--- config.mk ---
export PLATFORM = asap7
export DESIGN_NAME = csr_access_ctrl_flat
export DESIGN_NICKNAME = d
export VERILOG_FILES = /design/src/rtl/csr_access_ctrl_if.sv /design/src/rtl/csr_access_ctrl.sv /design/src/flat_wrapper.sv
export SDC_FILE = /design/constraint.sdc
export NUM_CORES = 1
export LEC_CHECK = 0
export BUFFER_PORTS_ARGS = -buffer_cell BUFx2_ASAP7_75t_R
export CORE_MARGIN = 1
export CORE_UTILIZATION = 50
export CORNER = TC
export CTS_CLUSTER_SIZE = 16
export DETAILED_ROUTE_END_ITERATION = 10
export PLACE_DENSITY = 0.79
export SYNTH_ARGS = -nofsm -noshare
export SYNTH_HDL_FRONTEND = slang
export SYNTH_SLANG_ARGS = --single-unit
--- constraint.sdc ---
# times in ps, capacitances in fF
create_clock -name clk_i -period 260 [get_ports clk_i]
set_input_delay 26 -clock clk_i [delete_from_list [all_inputs] [get_ports clk_i]]
set_output_delay 26 -clock clk_i [all_outputs]
set_load 1 [all_outputs]
--- src/rtl/csr_access_ctrl_if.sv ---
// Core-side CSR request/response channel between the execute stage and csr_access_ctrl.
// The master modport is the execute stage; the slave modport is the sequencer.
interface csr_access_ctrl_if;
  logic        req_valid_i;
  logic        req_ready_o;
  logic [1:0]  req_op_i;
  logic [11:0] req_addr_i;
  logic [31:0] req_wdata_i;
  logic        req_src_zero_i;
  logic        rsp_valid_o;
  logic        rsp_ready_i;
  logic [31:0] rsp_rdata_o;
  logic        rsp_illegal_o;

  modport master (
    output req_valid_i, req_op_i, req_addr_i, req_wdata_i, req_src_zero_i, rsp_ready_i,
    input  req_ready_o, rsp_valid_o, rsp_rdata_o, rsp_illegal_o
  );

  modport slave (
    input  req_valid_i, req_op_i, req_addr_i, req_wdata_i, req_src_zero_i, rsp_ready_i,
    output req_ready_o, rsp_valid_o, rsp_rdata_o, rsp_illegal_o
  );
endinterface

--- src/rtl/csr_access_ctrl.sv ---
// Zicsr read-modify-write sequencer in front of a CSR file, with round-robin
// arbitration against sticky FPU exception-flag merges into fflags.
module csr_access_ctrl #(
  parameter logic [11:0] NOP_WADDR   = 12'h000,
  parameter logic [11:0] FFLAGS_ADDR = 12'h001
) (
  input  logic                    clk_i,
  input  logic                    reset_i,
  csr_access_ctrl_if.slave        bus,
  input  logic                    fpu_flags_valid_i,
  input  logic [4:0]              fpu_flags_i,
  output logic [11:0]             csr_raddr_o,
  input  logic [31:0]             csr_rdata_i,
  output logic [11:0]             csr_waddr_o,
  output logic [31:0]             csr_wdata_o,
  output logic                    busy_o
);

  typedef enum logic [1:0] {
    IDLE = 2'd0,
    RD   = 2'd1,
    WR   = 2'd2,
    RSP  = 2'd3
  } state_t;

  localparam logic [1:0] OP_RW = 2'b01;
  localparam logic [1:0] OP_RS = 2'b10;
  localparam logic [1:0] OP_RC = 2'b11;
  localparam logic GRANT_CORE = 1'b0;
  localparam logic GRANT_FPU  = 1'b1;

  state_t      r_state;
  logic [4:0]  r_pend;
  logic        r_last_grant;
  logic        r_owner_fpu;
  logic [1:0]  r_op;
  logic [11:0] r_addr;
  logic [31:0] r_wdata;
  logic        r_src_zero;
  logic        r_illegal;
  logic [31:0] r_old;

  state_t      w_state_next;
  logic [4:0]  w_pend_next;
  logic        w_pend_clear;
  logic        w_grant_core;
  logic        w_grant_fpu;
  logic        w_fcsr_hit;
  logic        w_write_intent;
  logic        w_illegal;
  logic        w_core_cand;
  logic        w_fpu_cand;

  always_comb begin
    w_state_next   = r_state;
    w_grant_core   = 1'b0;
    w_grant_fpu    = 1'b0;
    w_core_cand    = bus.req_valid_i;
    w_fpu_cand     = (r_pend != 5'd0);
    w_fcsr_hit     = (bus.req_addr_i >= 12'h001) && (bus.req_addr_i <= 12'h003);
    w_write_intent = (bus.req_op_i == OP_RW) ||
                     (((bus.req_op_i == OP_RS) || (bus.req_op_i == OP_RC)) && !bus.req_src_zero_i);
    w_illegal      = (bus.req_op_i == 2'b00) ||
                     ((bus.req_addr_i[11:10] == 2'b11) && w_write_intent);
    w_pend_clear   = (r_state == WR) && r_owner_fpu;
    w_pend_next    = (w_pend_clear ? 5'd0 : r_pend) | (fpu_flags_valid_i ? fpu_flags_i : 5'd0);

    bus.req_ready_o   = 1'b0;
    bus.rsp_valid_o   = 1'b0;
    bus.rsp_rdata_o   = 32'd0;
    bus.rsp_illegal_o = 1'b0;
    csr_raddr_o       = 12'd0;
    csr_waddr_o       = NOP_WADDR;
    csr_wdata_o       = 32'd0;
    busy_o            = (r_state != IDLE);

    case (r_state)
      IDLE: begin
        // An fflags/frm/fcsr access must observe any pending flags, so the merge goes first.
        if (w_core_cand && w_fpu_cand) begin
          if (w_fcsr_hit || (r_last_grant == GRANT_CORE)) w_grant_fpu = 1'b1;
          else                                           w_grant_core = 1'b1;
        end else if (w_core_cand) begin
          w_grant_core = 1'b1;
        end else if (w_fpu_cand) begin
          w_grant_fpu = 1'b1;
        end
        bus.req_ready_o = w_grant_core;
        if (w_grant_core)     w_state_next = w_illegal ? RSP : RD;
        else if (w_grant_fpu) w_state_next = RD;
      end
      RD: begin
        csr_raddr_o = r_owner_fpu ? FFLAGS_ADDR : r_addr;
        if (r_owner_fpu)                      w_state_next = WR;
        else if (r_op[1] && r_src_zero)       w_state_next = RSP;
        else                                  w_state_next = WR;
      end
      WR: begin
        if (r_owner_fpu) begin
          csr_waddr_o  = FFLAGS_ADDR;
          csr_wdata_o  = {27'd0, r_old[4:0] | r_pend};
          w_state_next = IDLE;
        end else begin
          csr_waddr_o = r_addr;
          case (r_op)
            OP_RS:   csr_wdata_o = r_old | r_wdata;
            OP_RC:   csr_wdata_o = r_old & ~r_wdata;
            default: csr_wdata_o = r_wdata;
          endcase
          w_state_next = RSP;
        end
      end
      RSP: begin
        bus.rsp_valid_o   = 1'b1;
        bus.rsp_rdata_o   = r_old;
        bus.rsp_illegal_o = r_illegal;
        if (bus.rsp_ready_i) w_state_next = IDLE;
      end
      default: w_state_next = IDLE;
    endcase
  end

  always_ff @(posedge clk_i) begin
    if (!reset_i) begin
      r_state      <= IDLE;
      r_pend       <= 5'd0;
      r_last_grant <= GRANT_FPU;
      r_owner_fpu  <= 1'b0;
      r_op         <= 2'd0;
      r_addr       <= 12'd0;
      r_wdata      <= 32'd0;
      r_src_zero   <= 1'b0;
      r_illegal    <= 1'b0;
      r_old        <= 32'd0;
    end else begin
      r_state <= w_state_next;
      r_pend  <= w_pend_next;
      if (w_grant_core) begin
        r_owner_fpu  <= 1'b0;
        r_last_grant <= GRANT_CORE;
        r_op         <= bus.req_op_i;
        r_addr       <= bus.req_addr_i;
        r_wdata      <= bus.req_wdata_i;
        r_src_zero   <= bus.req_src_zero_i;
        r_illegal    <= w_illegal;
        r_old        <= 32'd0;
      end else if (w_grant_fpu) begin
        r_owner_fpu  <= 1'b1;
        r_last_grant <= GRANT_FPU;
      end
      if (r_state == RD) r_old <= csr_rdata_i;
    end
  end

endmodule

--- src/flat_wrapper.sv ---
// flat-port wrapper written by rule: the top's interface ports become plain ports
module csr_access_ctrl_flat 
#(
  parameter logic [11:0] NOP_WADDR   = 12'h000,
  parameter logic [11:0] FFLAGS_ADDR = 12'h001
)
  (clk_i, reset_i, fpu_flags_valid_i, fpu_flags_i, csr_raddr_o, csr_rdata_i, csr_waddr_o, csr_wdata_o, busy_o, bus_req_valid_i, bus_req_op_i, bus_req_addr_i, bus_req_wdata_i, bus_req_src_zero_i, bus_rsp_ready_i, bus_req_ready_o, bus_rsp_valid_o, bus_rsp_rdata_o, bus_rsp_illegal_o);
  csr_access_ctrl_if bus_i ();
  input  logic clk_i;
  input  logic reset_i;
  input  logic fpu_flags_valid_i;
  input  logic [4:0] fpu_flags_i;
  output logic [11:0] csr_raddr_o;
  input  logic [31:0] csr_rdata_i;
  output logic [11:0] csr_waddr_o;
  output logic [31:0] csr_wdata_o;
  output logic busy_o;
  input wire logic [$bits(bus_i.req_valid_i)-1:0] bus_req_valid_i;
  input wire logic [$bits(bus_i.req_op_i)-1:0] bus_req_op_i;
  input wire logic [$bits(bus_i.req_addr_i)-1:0] bus_req_addr_i;
  input wire logic [$bits(bus_i.req_wdata_i)-1:0] bus_req_wdata_i;
  input wire logic [$bits(bus_i.req_src_zero_i)-1:0] bus_req_src_zero_i;
  input wire logic [$bits(bus_i.rsp_ready_i)-1:0] bus_rsp_ready_i;
  output wire logic [$bits(bus_i.req_ready_o)-1:0] bus_req_ready_o;
  output wire logic [$bits(bus_i.rsp_valid_o)-1:0] bus_rsp_valid_o;
  output wire logic [$bits(bus_i.rsp_rdata_o)-1:0] bus_rsp_rdata_o;
  output wire logic [$bits(bus_i.rsp_illegal_o)-1:0] bus_rsp_illegal_o;
  assign bus_i.req_valid_i = bus_req_valid_i;
  assign bus_i.req_op_i = bus_req_op_i;
  assign bus_i.req_addr_i = bus_req_addr_i;
  assign bus_i.req_wdata_i = bus_req_wdata_i;
  assign bus_i.req_src_zero_i = bus_req_src_zero_i;
  assign bus_i.rsp_ready_i = bus_rsp_ready_i;
  assign bus_req_ready_o = bus_i.req_ready_o;
  assign bus_rsp_valid_o = bus_i.rsp_valid_o;
  assign bus_rsp_rdata_o = bus_i.rsp_rdata_o;
  assign bus_rsp_illegal_o = bus_i.rsp_illegal_o;
  csr_access_ctrl #(.NOP_WADDR(NOP_WADDR), .FFLAGS_ADDR(FFLAGS_ADDR)) u_core (.clk_i(clk_i), .reset_i(reset_i), .bus(bus_i), .fpu_flags_valid_i(fpu_flags_valid_i), .fpu_flags_i(fpu_flags_i), .csr_raddr_o(csr_raddr_o), .csr_rdata_i(csr_rdata_i), .csr_waddr_o(csr_waddr_o), .csr_wdata_o(csr_wdata_o), .busy_o(busy_o));
endmodule
Word-level counts from Yosys, hierarchy flattened
Index checks and enable logic that the tools add are counted.
Operators by class
  muxes and demuxes: 34
  equality and inequality tests: 11
  shift operators: 0
  div/mod/pow operators: 0
  order comparisons: 2
  $add $sub $neg: 0
  reduce and logical (&&, ||, !) cells: 19
  $mul: 0
  bitwise operators: 7
Operator list (count)
  2-to-1 mux 32 bit: 5
  case mux 32 bit (2 select lines): 1
  2-to-1 mux 12 bit: 3
  bitwise AND 32 bit: 1
  NOT 32 bit: 1
  bitwise OR 32 bit: 1
  2-to-1 mux 1 bit: 16
  == test 2 bit, second input constant: 7
  greater-or-equal comparator 12 x 1 -> 1 bit, second input constant: 1
  less-or-equal comparator 12 x 2 -> 1 bit, second input constant: 1
  2-to-1 mux 2 bit: 6
  2-to-1 mux 5 bit: 2
  bitwise OR 5 bit: 2
  case mux 2 bit (4 select lines): 1
  logical AND 1 bit: 6
  nonzero test 2 bit: 3
  nonzero test 5 bit: 1
  == test 2 x 1 -> 1 bit, second input constant: 2
  logical NOT 2 bit: 2
  logical OR 1 bit: 4
  != test 3 bit, second input constant: 1
  != test 2 bit, second input constant: 1
  NOT 1 bit: 2
  AND reduction 2 bit: 1
  other kinds (2): 2
Word-level totals
  output and inout bits: 92
  bits in writable memories: 0
  latch bits: 0
  memories kept: 0
  bits of input ports: 89
  register bits: 89
  memory bits (read-only): 0

Logic depth before layout (Yosys ltp)
Gate-level depths: netlist (run 1).
  depth after elaboration: 9
  depth in mapped cells: 7
  mapped depth without buffers: 5

Worst setup path after synthesis (run 1)
Ideal clock, no wire load.
  path type: register to register
  start point: reg u_core.r_pend[4]
  end point: reg u_core.r_state[1]
  cell stages (with the launch flop): 7
  period minus slack after synthesis: 246.9 ps
  data required time: 242.9 ps
  buffers on the path: 1
  path slack: 13.1 ps
  library setup time: 17.1 ps
  data arrival time: 229.8 ps
  path through: DFFHQNx1 -> AND5x1 -> AND2x4 -> AOI21x1 -> BUFx6f -> INVx8 -> AO21x2
On the way
  word-level cells in the longest chain between the ends: 7
  elaborated cells between the ends (all ways): 12
  those cells by class: 1 x eq/ne; 8 x mux; 3 x reduce/logical
RTL lines
  start: declaration: RTL line csr_access_ctrl.sv:33  | logic [4:0] r_pend;
  start signal: assignment: RTL line csr_access_ctrl.sv:137  | r_pend <= w_pend_next;
  nonzero test 5 bit *: RTL line csr_access_ctrl.sv:59  | w_fpu_cand = (r_pend != 5'd0);
  2-to-1 mux 1 bit: RTL line csr_access_ctrl.sv:85  | end else if (w_fpu_cand) begin
  2-to-1 mux 1 bit: RTL line csr_access_ctrl.sv:83  | end else if (w_core_cand) begin
  2-to-1 mux 1 bit: RTL line csr_access_ctrl.sv:80  | if (w_core_cand && w_fpu_cand) begin
  2-to-1 mux 1 bit: RTL line csr_access_ctrl.sv:77  | case (r_state)
  != test 3 bit (no source line)
  AND reduction 2 bit (no source line)
  end signal: assignment: RTL line csr_access_ctrl.sv:136  | r_state <= w_state_next;
  end: declaration: RTL line csr_access_ctrl.sv:32  | state_t r_state;
Every way passes the cells marked *; elsewhere a longest branch is shown, timed or not. The select of a mux whose other input is x is not followed.
A chain may end at the register's enable or synchronous reset.

Worst setup path in the final report (run 1)
  start point: reg u_core.r_state[0]
  end point: out csr_wdata_o[1]
On the way
  word-level cells in the longest chain between the ends: 2
RTL lines
  == test 2 bit: RTL line csr_access_ctrl.sv:77
  2-to-1 mux 32 bit: RTL line csr_access_ctrl.sv:77
  end: declaration: RTL line flat_wrapper.sv:16  | output logic [31:0] csr_wdata_o;
No other way between the ends.

==> results of run 1 <==
[final timing paths]
check,to,slack (ps),cells past startpoint
worst max-delay path,csr_wdata_o[1],-32,5
worst min-delay path,u_core.r_wdata[24],1,4
worst max register to register,u_core.r_op[0],4,7
worst min register to register,u_core.r_addr[0],62,1
[synth_stat cells]
cell | count | share of area, %
INVx1 | 94 | 5.7
AND3x1 | 32 | 3.9
NOR2x1 | 86 | 10
OA21x2 | 30 | 4.2
NAND3x1 | 1 | 0.22
DFFHQNx1 | 89 | 36
OR2x2 | 1 | 0.12
NAND2x1 | 7 | 0.85
AND2x2 | 58 | 7.0
OA211x2 | 2 | 0.32
AO21x2 | 1 | 0.14
AND5x1 | 1 | 0.16
AOI221x1 | 48 | 14
AO31x2 | 1 | 0.32
AO22x1 | 5 | 0.91
OAI21x1 | 6 | 0.97
INVx8 | 1 | 0.20
OR3x1 | 8 | 0.97
BUFx6f | 5 | 1.0
AOI22x1 | 1 | 0.20
AO32x1 | 37 | 6.0
AO21x1 | 3 | 0.36
OR4x1 | 2 | 0.28
BUFx3 | 4 | 0.48
AND2x4 | 2 | 0.40
OR5x1 | 3 | 0.48
BUFx2 | 36 | 3.6
BUFx4f | 2 | 0.32
AOI21x1 | 1 | 0.16
NOR3x1 | 1 | 0.22
AOI211x1 | 2 | 0.48
[routing by layer]
layer	up-vias	track usage, %	wire length [um]
M3	519	24.2	933
M6	0	0	0
M1	2519	-	-
M4	100	4.39	241
M2	3353	24.9	665
M5	0	3.67	84
M7	-	0	0
[critical path, stage by stage (launching register included)]
cell      delay (ps)
DFFHQNx1          67
BUFx3             31
AND3x4            31
BUFx6f            22
AO32x1            30
BUFx3             20
[area by class of cell]
| class | instances | area (um^2) | area share (%) |
|---|---|---|---|
| tap | 88 | 2.57 | 2.54 |
| inverter | 95 | 4.30 | 4.26 |
| sequential | 89 | 26.0 | 25.7 |
| clock buffer | 16 | 2.64 | 2.61 |
| timing repair buffer | 322 | 26.7 | 26.4 |
| multi-input combinational | 339 | 38.8 | 38.4 |
[logic make-up (layout without fill, tap and decap cells)]
logic type / count (synthesis) / in the layout / share of synthesized area [%]
simple gates: 202 / 202 / 25.0
compound gates: 137 / 137 / 27.7
buf+inv: 142 / 433 / 11.3
flops: 89 / 89 / 35.9
[per-stage QoR]
step	power, mW	instances	TNS (ps)	worst slack, ps	hold slack [ps]
after floorplan	1.37	570	0	13.1	36.4
after global routing	2.09	949	-3078	-37.9	0.187
after detailed placement	1.58	825	0	0.664	53.4
after CTS	1.99	935	-2361	-30.6	0.163
after global placement	1.56	825	0	4.53	53.2
final	2.03	949	-2409	-31.8	1.23
[registers in the layout (all words and copies together) (netlist names)]
| signal | count |
|---|---|
| u_core.r_op | 2 |
| u_core.r_old | 32 |
| u_core.r_last_grant | 1 |
| u_core.r_wdata | 32 |
| u_core.r_src_zero | 1 |
| u_core.r_addr | 12 |
| u_core.r_pend | 5 |
| u_core.r_illegal | 1 |
| u_core.r_state | 2 |
| u_core.r_owner_fpu | 1 |
[report_power, final]
part | internal, mW | switching (mW) | total [mW]
logic | 0.465 | 0.470 | 0.934
registers | 0.626 | 0.134 | 0.760
clock network | 0.201 | 0.137 | 0.338
total | 1.29 | 0.741 | 2.03
[what timing repair did]
action | in CTS | in global routing
hold buffers | 79 | 11
endpoints found under the setup margin | 90 | 103
resized for setup | 40 | 33
hold endpoints to repair | 50 | 11
setup buffers | 11 | 3
pin swaps | 0 | 1
cloned | 4 | 0
==> summary.txt, run 1 <==
Setup path
  • Reg2reg start: u_core.r_state[0]
  • Crit-path max FO: 6
  • Crit path from: u_core.r_state[0]
  • CP Data Arrival Time: 266 ps
  • Critical Path RT: 234 ps
  • CP Launch Type: flip-flop
  • CP Class: reg2out
  • Critical path endpoint category: output port

GRT
  • Vias in the first global route: 6241
  • Total Routing Usage GR: 11.8%
  • Largest net degree at the start of global routing: 51
  • GRT overflow: 0
  • First-pass GRT wire length: 2980 um

Die
  • Placement row count: 44
  • Chip Height: 14.0 um
  • Core area: 142 um^2
  • Die area: 196 um^2
  • Starting density of the core: 50.7%
  • Die X-Extent: 14.0 um
  • IO Pins: 181

Routing
  • Wire length per cell: 2.03 um
  • Routed Antenna Nets: 0
  • Total Wirelength: 1920 um
  • Total number of vias: 6491
  • Vias per cell: 6.84
  • # DRC: 0
  • Iteration-0 DRC Markers: 93
  • Pre-antenna DRT Iters: 4

STA
  • Fmax: 3.43 GHz
  • Final setup violation count: 91
  • Hold Fails Final Rpt: 0
  • Fin crit share: 112%
  • Least-Margin Pin Slew: 129 ps
  • RSZ-0062 raised after global routing: yes
  • Max-slew headroom: 59.7%
  • Max Slew Vio Count: 0
  • Clock Skew: 4.49 ps
  • Setup ws final: -31.8 ps
  • Period minus WS final: 292 ps

Synth
  • Yosys reg bits: 89
  • Seq/Total Area, Yosys: 35.9%
  • Netlist cell types: 31
  • Syn Area/Cell: 0.127 um^2
  • Post-Synthesis Cells: 570
  • Synthesized area: 72.2 um^2
  • Synth warn: 1
  • Syn Nets: 659

Clock network
  • CTS tree: done
  • Clock slew at reported path FFs: 28 ps
  • H-tree levels: 3
  • Total CTS buffers: 9
  • Clk root buf: BUFx4
  • Clk sinks: 89
  • Clk buf depth: 2
  • Clock latency on the worst-skew pair: 64 ps

Power and ir drop
  • Static Leakage: 94.0 nW
  • Worst vdd ir: 7.04 mV
  • Pwr/cell area: 20100 mW/mm^2

Finish
  • Final Core Density: 70.9%
  • Antenna diodes: 0
  • Commonest non-fill, non-tap cell in the layout: BUFx2
  • Final #Nets: 945
  • Fill count: 636
  • Final Cell Area: 101 um^2
  • Area Overhead vs Synth: 39.8%
  • Leading cell types in the layout, fill and taps excluded: BUFx2, INVx1, DFFHQNx1
  • Layout cell share with drive strength beyond 1: 51.9%

Min path
  • Hold Crit Class: in2reg
  • Hold_sp: bus_req_wdata_i[24]

Placed design
  • Port bufs: 180
  • DP Area: 88.0 um^2
  • Post-DP HPWL: 1320 um
  • Global placer's final weighted congestion: 0.575

Run
  • Max-cap violation count: 0

Outcome
  • Status: complete, but fails checks
  • Failing checks: setup timing
Note: power is estimated with default switching activity, not from simulation.
==> run 2: changes to the inputs <==
--- a/config.mk
+++ b/config.mk
@@ -12,6 +12,7 @@
 export CTS_CLUSTER_SIZE = 16
 export DETAILED_ROUTE_END_ITERATION = 10
 export PLACE_DENSITY = 0.79
+export SKIP_CTS_REPAIR_TIMING = 1
 export SYNTH_ARGS = -nofsm -noshare
 export SYNTH_HDL_FRONTEND = slang
 export SYNTH_SLANG_ARGS = --single-unit
==> summary.txt, run 2 (synthesis gave the netlist of run 1 again) <==
Die
  • Placement row count: 44
  • Starting density of the core: 50.7%
  • Die area: 196 um^2
  • Die X-Extent: 14.0 um
  • IO Pins: 181
  • Core area: 142 um^2
  • Chip Height: 14.0 um

GRT
  • Largest net degree at the start of global routing: 51
  • Vias in the first global route: 5640
  • First-pass GRT wire length: 2660 um
  • Total Routing Usage GR: 10.6%
  • GRT overflow: 0

Finish
  • Registers with the most flip-flops: u_core.r_old: 32 flops, u_core.r_wdata: 32 flops, u_core.r_addr: 12 flops
  • Commonest non-fill, non-tap cell in the layout: BUFx2
  • Antenna diodes: 0
  • Leading cell types in the layout, fill and taps excluded: BUFx2, INVx1, DFFHQNx1
  • Final Cell Area: 99.7 um^2
  • Area Overhead vs Synth: 38.1%
  • Final #Nets: 940
  • Layout cell share with drive strength beyond 1: 51.2%

Setup path
  • CP Class: reg2out
  • Crit-path max FO: 34
  • CP Data Arrival Time: 269 ps
  • CP Cell Sequence: BUFx3 -> OR2x2 -> BUFx16f -> NOR2x1 -> BUFx2
  • Critical path endpoint category: output port
  • Worst path slowest cell: DFFHQNx1
  • CP bufs+invs: 3
  • Largest stage delay, worst path: 66 ps
  • CP Launch Type: flip-flop
  • Critical Path RT: 234 ps
  • Top delay family on crit path: buffers and inverters

Placed design
  • Post-DP HPWL: 1320 um
  • DP Area: 88.0 um^2
  • Port bufs: 180
  • Global placer's final weighted congestion: 0.575

Routing
  • # DRC: 0
  • Wire length per cell: 2.00 um
  • Total Wirelength: 1890 um
  • Total number of vias: 6387
  • Iteration-0 DRC Markers: 61
  • Routed Antenna Nets: 0
  • Vias per cell: 6.77
  • Pre-antenna DRT Iters: 4

STA
  • Max Slew Vio Count: 0
  • Fmax: 3.39 GHz
  • Max-slew headroom: 59.0%
  • Clock Skew: 4.72 ps
  • Hold Fails Final Rpt: 0
  • RSZ-0062 raised after global routing: yes
  • Final setup violation count: 91
  • Fin crit share: 113%
  • Least-Margin Pin Slew: 131 ps
  • Period minus WS final: 295 ps
  • Setup ws final: -34.9 ps
  • Sum Neg Setup Slack: -2483 ps

Clock network
  • Clock slew at reported path FFs: 26 ps
  • CTS tree: done
  • Clock latency on the worst-skew pair: 65 ps
  • Clk sinks: 89
  • H-tree levels: 3
  • Clk buf depth: 2
  • Clk root buf: BUFx4
  • Total CTS buffers: 9

Min path
  • Hold Crit Class: in2reg

Outcome
  • Status: complete, but fails checks
  • Failing checks: setup timing

Power and ir drop
  • Worst vdd ir: 7.22 mV
  • Static Leakage: 91.3 nW
  • Pwr/cell area: 20000 mW/mm^2
  • Total chip power: 1.99 mW

Run
  • Max-cap violation count: 0
-- run 2: cell types whose count changed in the layout (fill, tap and decap cells not counted), sizes merged --
cell,before,now
BUF,338,333
-- run 2: metrics by stage --
stage               util (%)  setup slack, ps  cells  hold slack [ps]
floorplan                  -             13.1    570             36.4
global placement        61.8             4.53    825             53.2
detailed placement      61.8            0.664    825             53.4
CTS                     63.6            -52.5    841            -20.3
global route            70.0            -43.0    944           0.0504
finish                  70.0            -34.9    944             1.35
-- run 2: area by class of cell --
class                   instances  area (um^2)
repair buffers                317         25.7
inverters                      95         4.32
fillers                       640         42.7
clock buffers                  16         2.64
well taps                      88         2.57
multi-input cells             339         38.5
flip-flops and latches         89         26.0
-- run 2: path summary, 6_finish.rpt --
path,start,cells after the start,endpoint,slack [ps]
max,u_core.r_state[0],5,bus_rsp_illegal_o,-35
min,bus_req_wdata_i[8],4,u_core.r_wdata[8],1
max reg2reg,u_core.r_pend[1],7,u_core.r_op[0],5
min reg2reg,u_core.r_addr[0],1,u_core.r_addr[0],62
-- run 2: report_power, final --
group	internal, mW	switching, mW	total (mW)
registers	0.626	0.133	0.759
logic	0.439	0.456	0.896
clock network	0.201	0.136	0.337
-- run 2: layer usage --
| layer | vias to the layer above | share of wire (%) | routed length, um | track usage, % |
|---|---|---|---|---|
| M7 | - | 0 | 0 | 0 |
| M6 | 0 | 0 | 0 | 0 |
| M5 | 0 | 4.4 | 83 | 3.23 |
| M4 | 109 | 13 | 241 | 4.66 |
| M3 | 491 | 48 | 903 | 21.1 |
| M2 | 3278 | 35 | 656 | 22.5 |
| M1 | 2509 | - | - | - |
-- run 2: worst min-delay path: stages --
cell and delay, ps:
BUFx2 15, INVx1 6, AND2x2 19, AOI221x1 14
==> run 3: changes to the inputs <==
--- a/config.mk
+++ b/config.mk
@@ -11,6 +11,7 @@
 export CORNER = TC
 export CTS_CLUSTER_SIZE = 16
 export DETAILED_ROUTE_END_ITERATION = 10
+export HOLD_SLACK_MARGIN = 5.0
 export PLACE_DENSITY = 0.79
 export SKIP_CTS_REPAIR_TIMING = 1
 export SYNTH_ARGS = -nofsm -noshare
==> summary.txt, run 3 (synthesis gave the netlist of run 1 again) <==
Setup path
  • Crit path top cell by count: BUFx3
  • CP bufs+invs: 3
  • Critical path endpoint category: output port
  • Top delay family on crit path: buffers and inverters
  • Worst path slowest cell: DFFHQNx1
  • Crit path from: u_core.r_state[0]
  • Critical Path RT: 234 ps
  • Reg2reg start: u_core.r_pend[1]
  • Largest stage delay, worst path: 66 ps
  • CP Data Arrival Time: 270 ps
  • CP Launch Type: flip-flop
  • CP Class: reg2out
  • Crit-path max FO: 11
  • CP Cell Sequence: BUFx3 -> AND3x4 -> BUFx6f -> AO32x1 -> BUFx3

Clock network
  • Clk buf depth: 2
  • Total CTS buffers: 9
  • Clk sinks: 89
  • H-tree levels: 3
  • Clk root buf: BUFx4
  • CTS tree: done
  • Clock latency on the worst-skew pair: 66 ps
  • Clock slew at reported path FFs: 26 ps

Min path
  • Hold Crit Class: in2reg
  • Hold_sp: bus_req_op_i[1]

GRT
  • Vias in the first global route: 5640
  • GRT overflow: 0
  • GRT busiest layer: M2
  • First-pass GRT wire length: 2660 um
  • Grt M4 use: 4.66%
  • Largest net degree at the start of global routing: 51
  • GR Layer Usage M2: 22.5%
  • GR Layer Usage M3: 21.1%
  • Total Routing Usage GR: 10.6%

Die
  • Placement row count: 44
  • Die area: 196 um^2
  • Starting density of the core: 50.7%
  • Core area: 142 um^2
  • IO Pins: 181
  • Die X-Extent: 14.0 um
  • Chip Height: 14.0 um

STA
  • Least-Margin Pin Slew: 137 ps
  • Fmax: 3.37 GHz
  • Setup ws final: -36.3 ps
  • Final setup violation count: 91
  • Fin crit share: 114%
  • RSZ-0062 raised after global routing: yes
  • Max Slew Vio Count: 0
  • Clock Skew: 5.72 ps
  • Hold Fails Final Rpt: 0
  • Period minus WS final: 296 ps
  • Max-slew headroom: 57.1%
  • WHS: 9.78 ps

Power and ir drop
  • Worst vdd ir: 7.25 mV
  • Total chip power: 2.00 mW
  • Static Leakage: 92.9 nW
  • Pwr/cell area: 19700 mW/mm^2

Finish
  • Final #Nets: 964
  • Layout cell share with drive strength beyond 1: 52.5%
  • Leading cell types in the layout, fill and taps excluded: BUFx2, INVx1, DFFHQNx1
  • Registers with the most flip-flops: u_core.r_old: 32 flops, u_core.r_wdata: 32 flops, u_core.r_addr: 12 flops
  • Commonest non-fill, non-tap cell in the layout: BUFx2
  • Fill count: 625
  • Area Overhead vs Synth: 40.5%
  • Antenna diodes: 0

Routing
  • Wire length per cell: 1.99 um
  • WL M2: 677 um
  • # DRC: 0
  • Vias per cell: 6.77
  • Pre-antenna DRT Iters: 4
  • Total number of vias: 6557
  • Iteration-0 DRC Markers: 109
  • M4 WL: 226 um
  • Routed Antenna Nets: 0
  • Routed wl M3: 943 um
  • Total Wirelength: 1930 um

Placed design
  • Global placer's final weighted congestion: 0.575
  • Post-DP HPWL: 1320 um
  • Port bufs: 180

Outcome
  • Status: complete, but fails checks
  • Failing checks: setup timing

Run
  • Max-cap violation count: 0
run 3: final timing paths:
kind              cells after the start                to  slack, ps
hold reg to reg                       1  u_core.r_addr[0]         62
setup reg to reg                      7    u_core.r_op[0]          4
setup / recovery                      5    csr_wdata_o[1]        -36
hold / removal                        4    u_core.r_op[1]         10
run 3: worst min-delay path: stages:
cell and delay [ps]:
BUFx2 17, INVx1 10, AND2x2 21, AOI221x1 14
run 3: per-layer routing:
layer	share of wire, %	vias up
M7	0	-
M6	0	0
M5	4.1	0
M4	12	107
M3	49	478
M2	35	3415
M1	-	2557
run 3: where the power goes:
part / internal [mW] / leakage [nW] / total [mW] / switching, mW
Sequential: 0.626 / 20.0 / 0.760 / 0.134
Clock: 0.201 / 3.70 / 0.338 / 0.137
Combinational: 0.444 / 69.2 / 0.902 / 0.458
run 3: layout make-up:
type	instances	area (um^2)	area share (%)
multi-input cells	339	38.5	37.9
repair buffers	341	27.5	27.1
flip-flops and latches	89	26.0	25.6
inverters	95	4.32	4.25
clock buffers	16	2.64	2.60
well taps	88	2.57	2.53
run 3: per-stage QoR:
| stage | area (um^2) | std cells | worst slack (ps) | TNS (ps) | utilization [%] |
|---|---|---|---|---|---|
| after floorplan | 72.2 | 570 | 13.1 | 0 | - |
| after global placement | 88.0 | 825 | 4.53 | 0 | 61.8 |
| after detailed placement | 88.0 | 825 | 0.664 | 0 | 61.8 |
| after CTS | 90.6 | 841 | -52.5 | -3463 | 63.6 |
| after global routing | 101 | 968 | -47.6 | -3358 | 71.2 |
| final | 101 | 968 | -36.3 | -2524 | 71.2 |
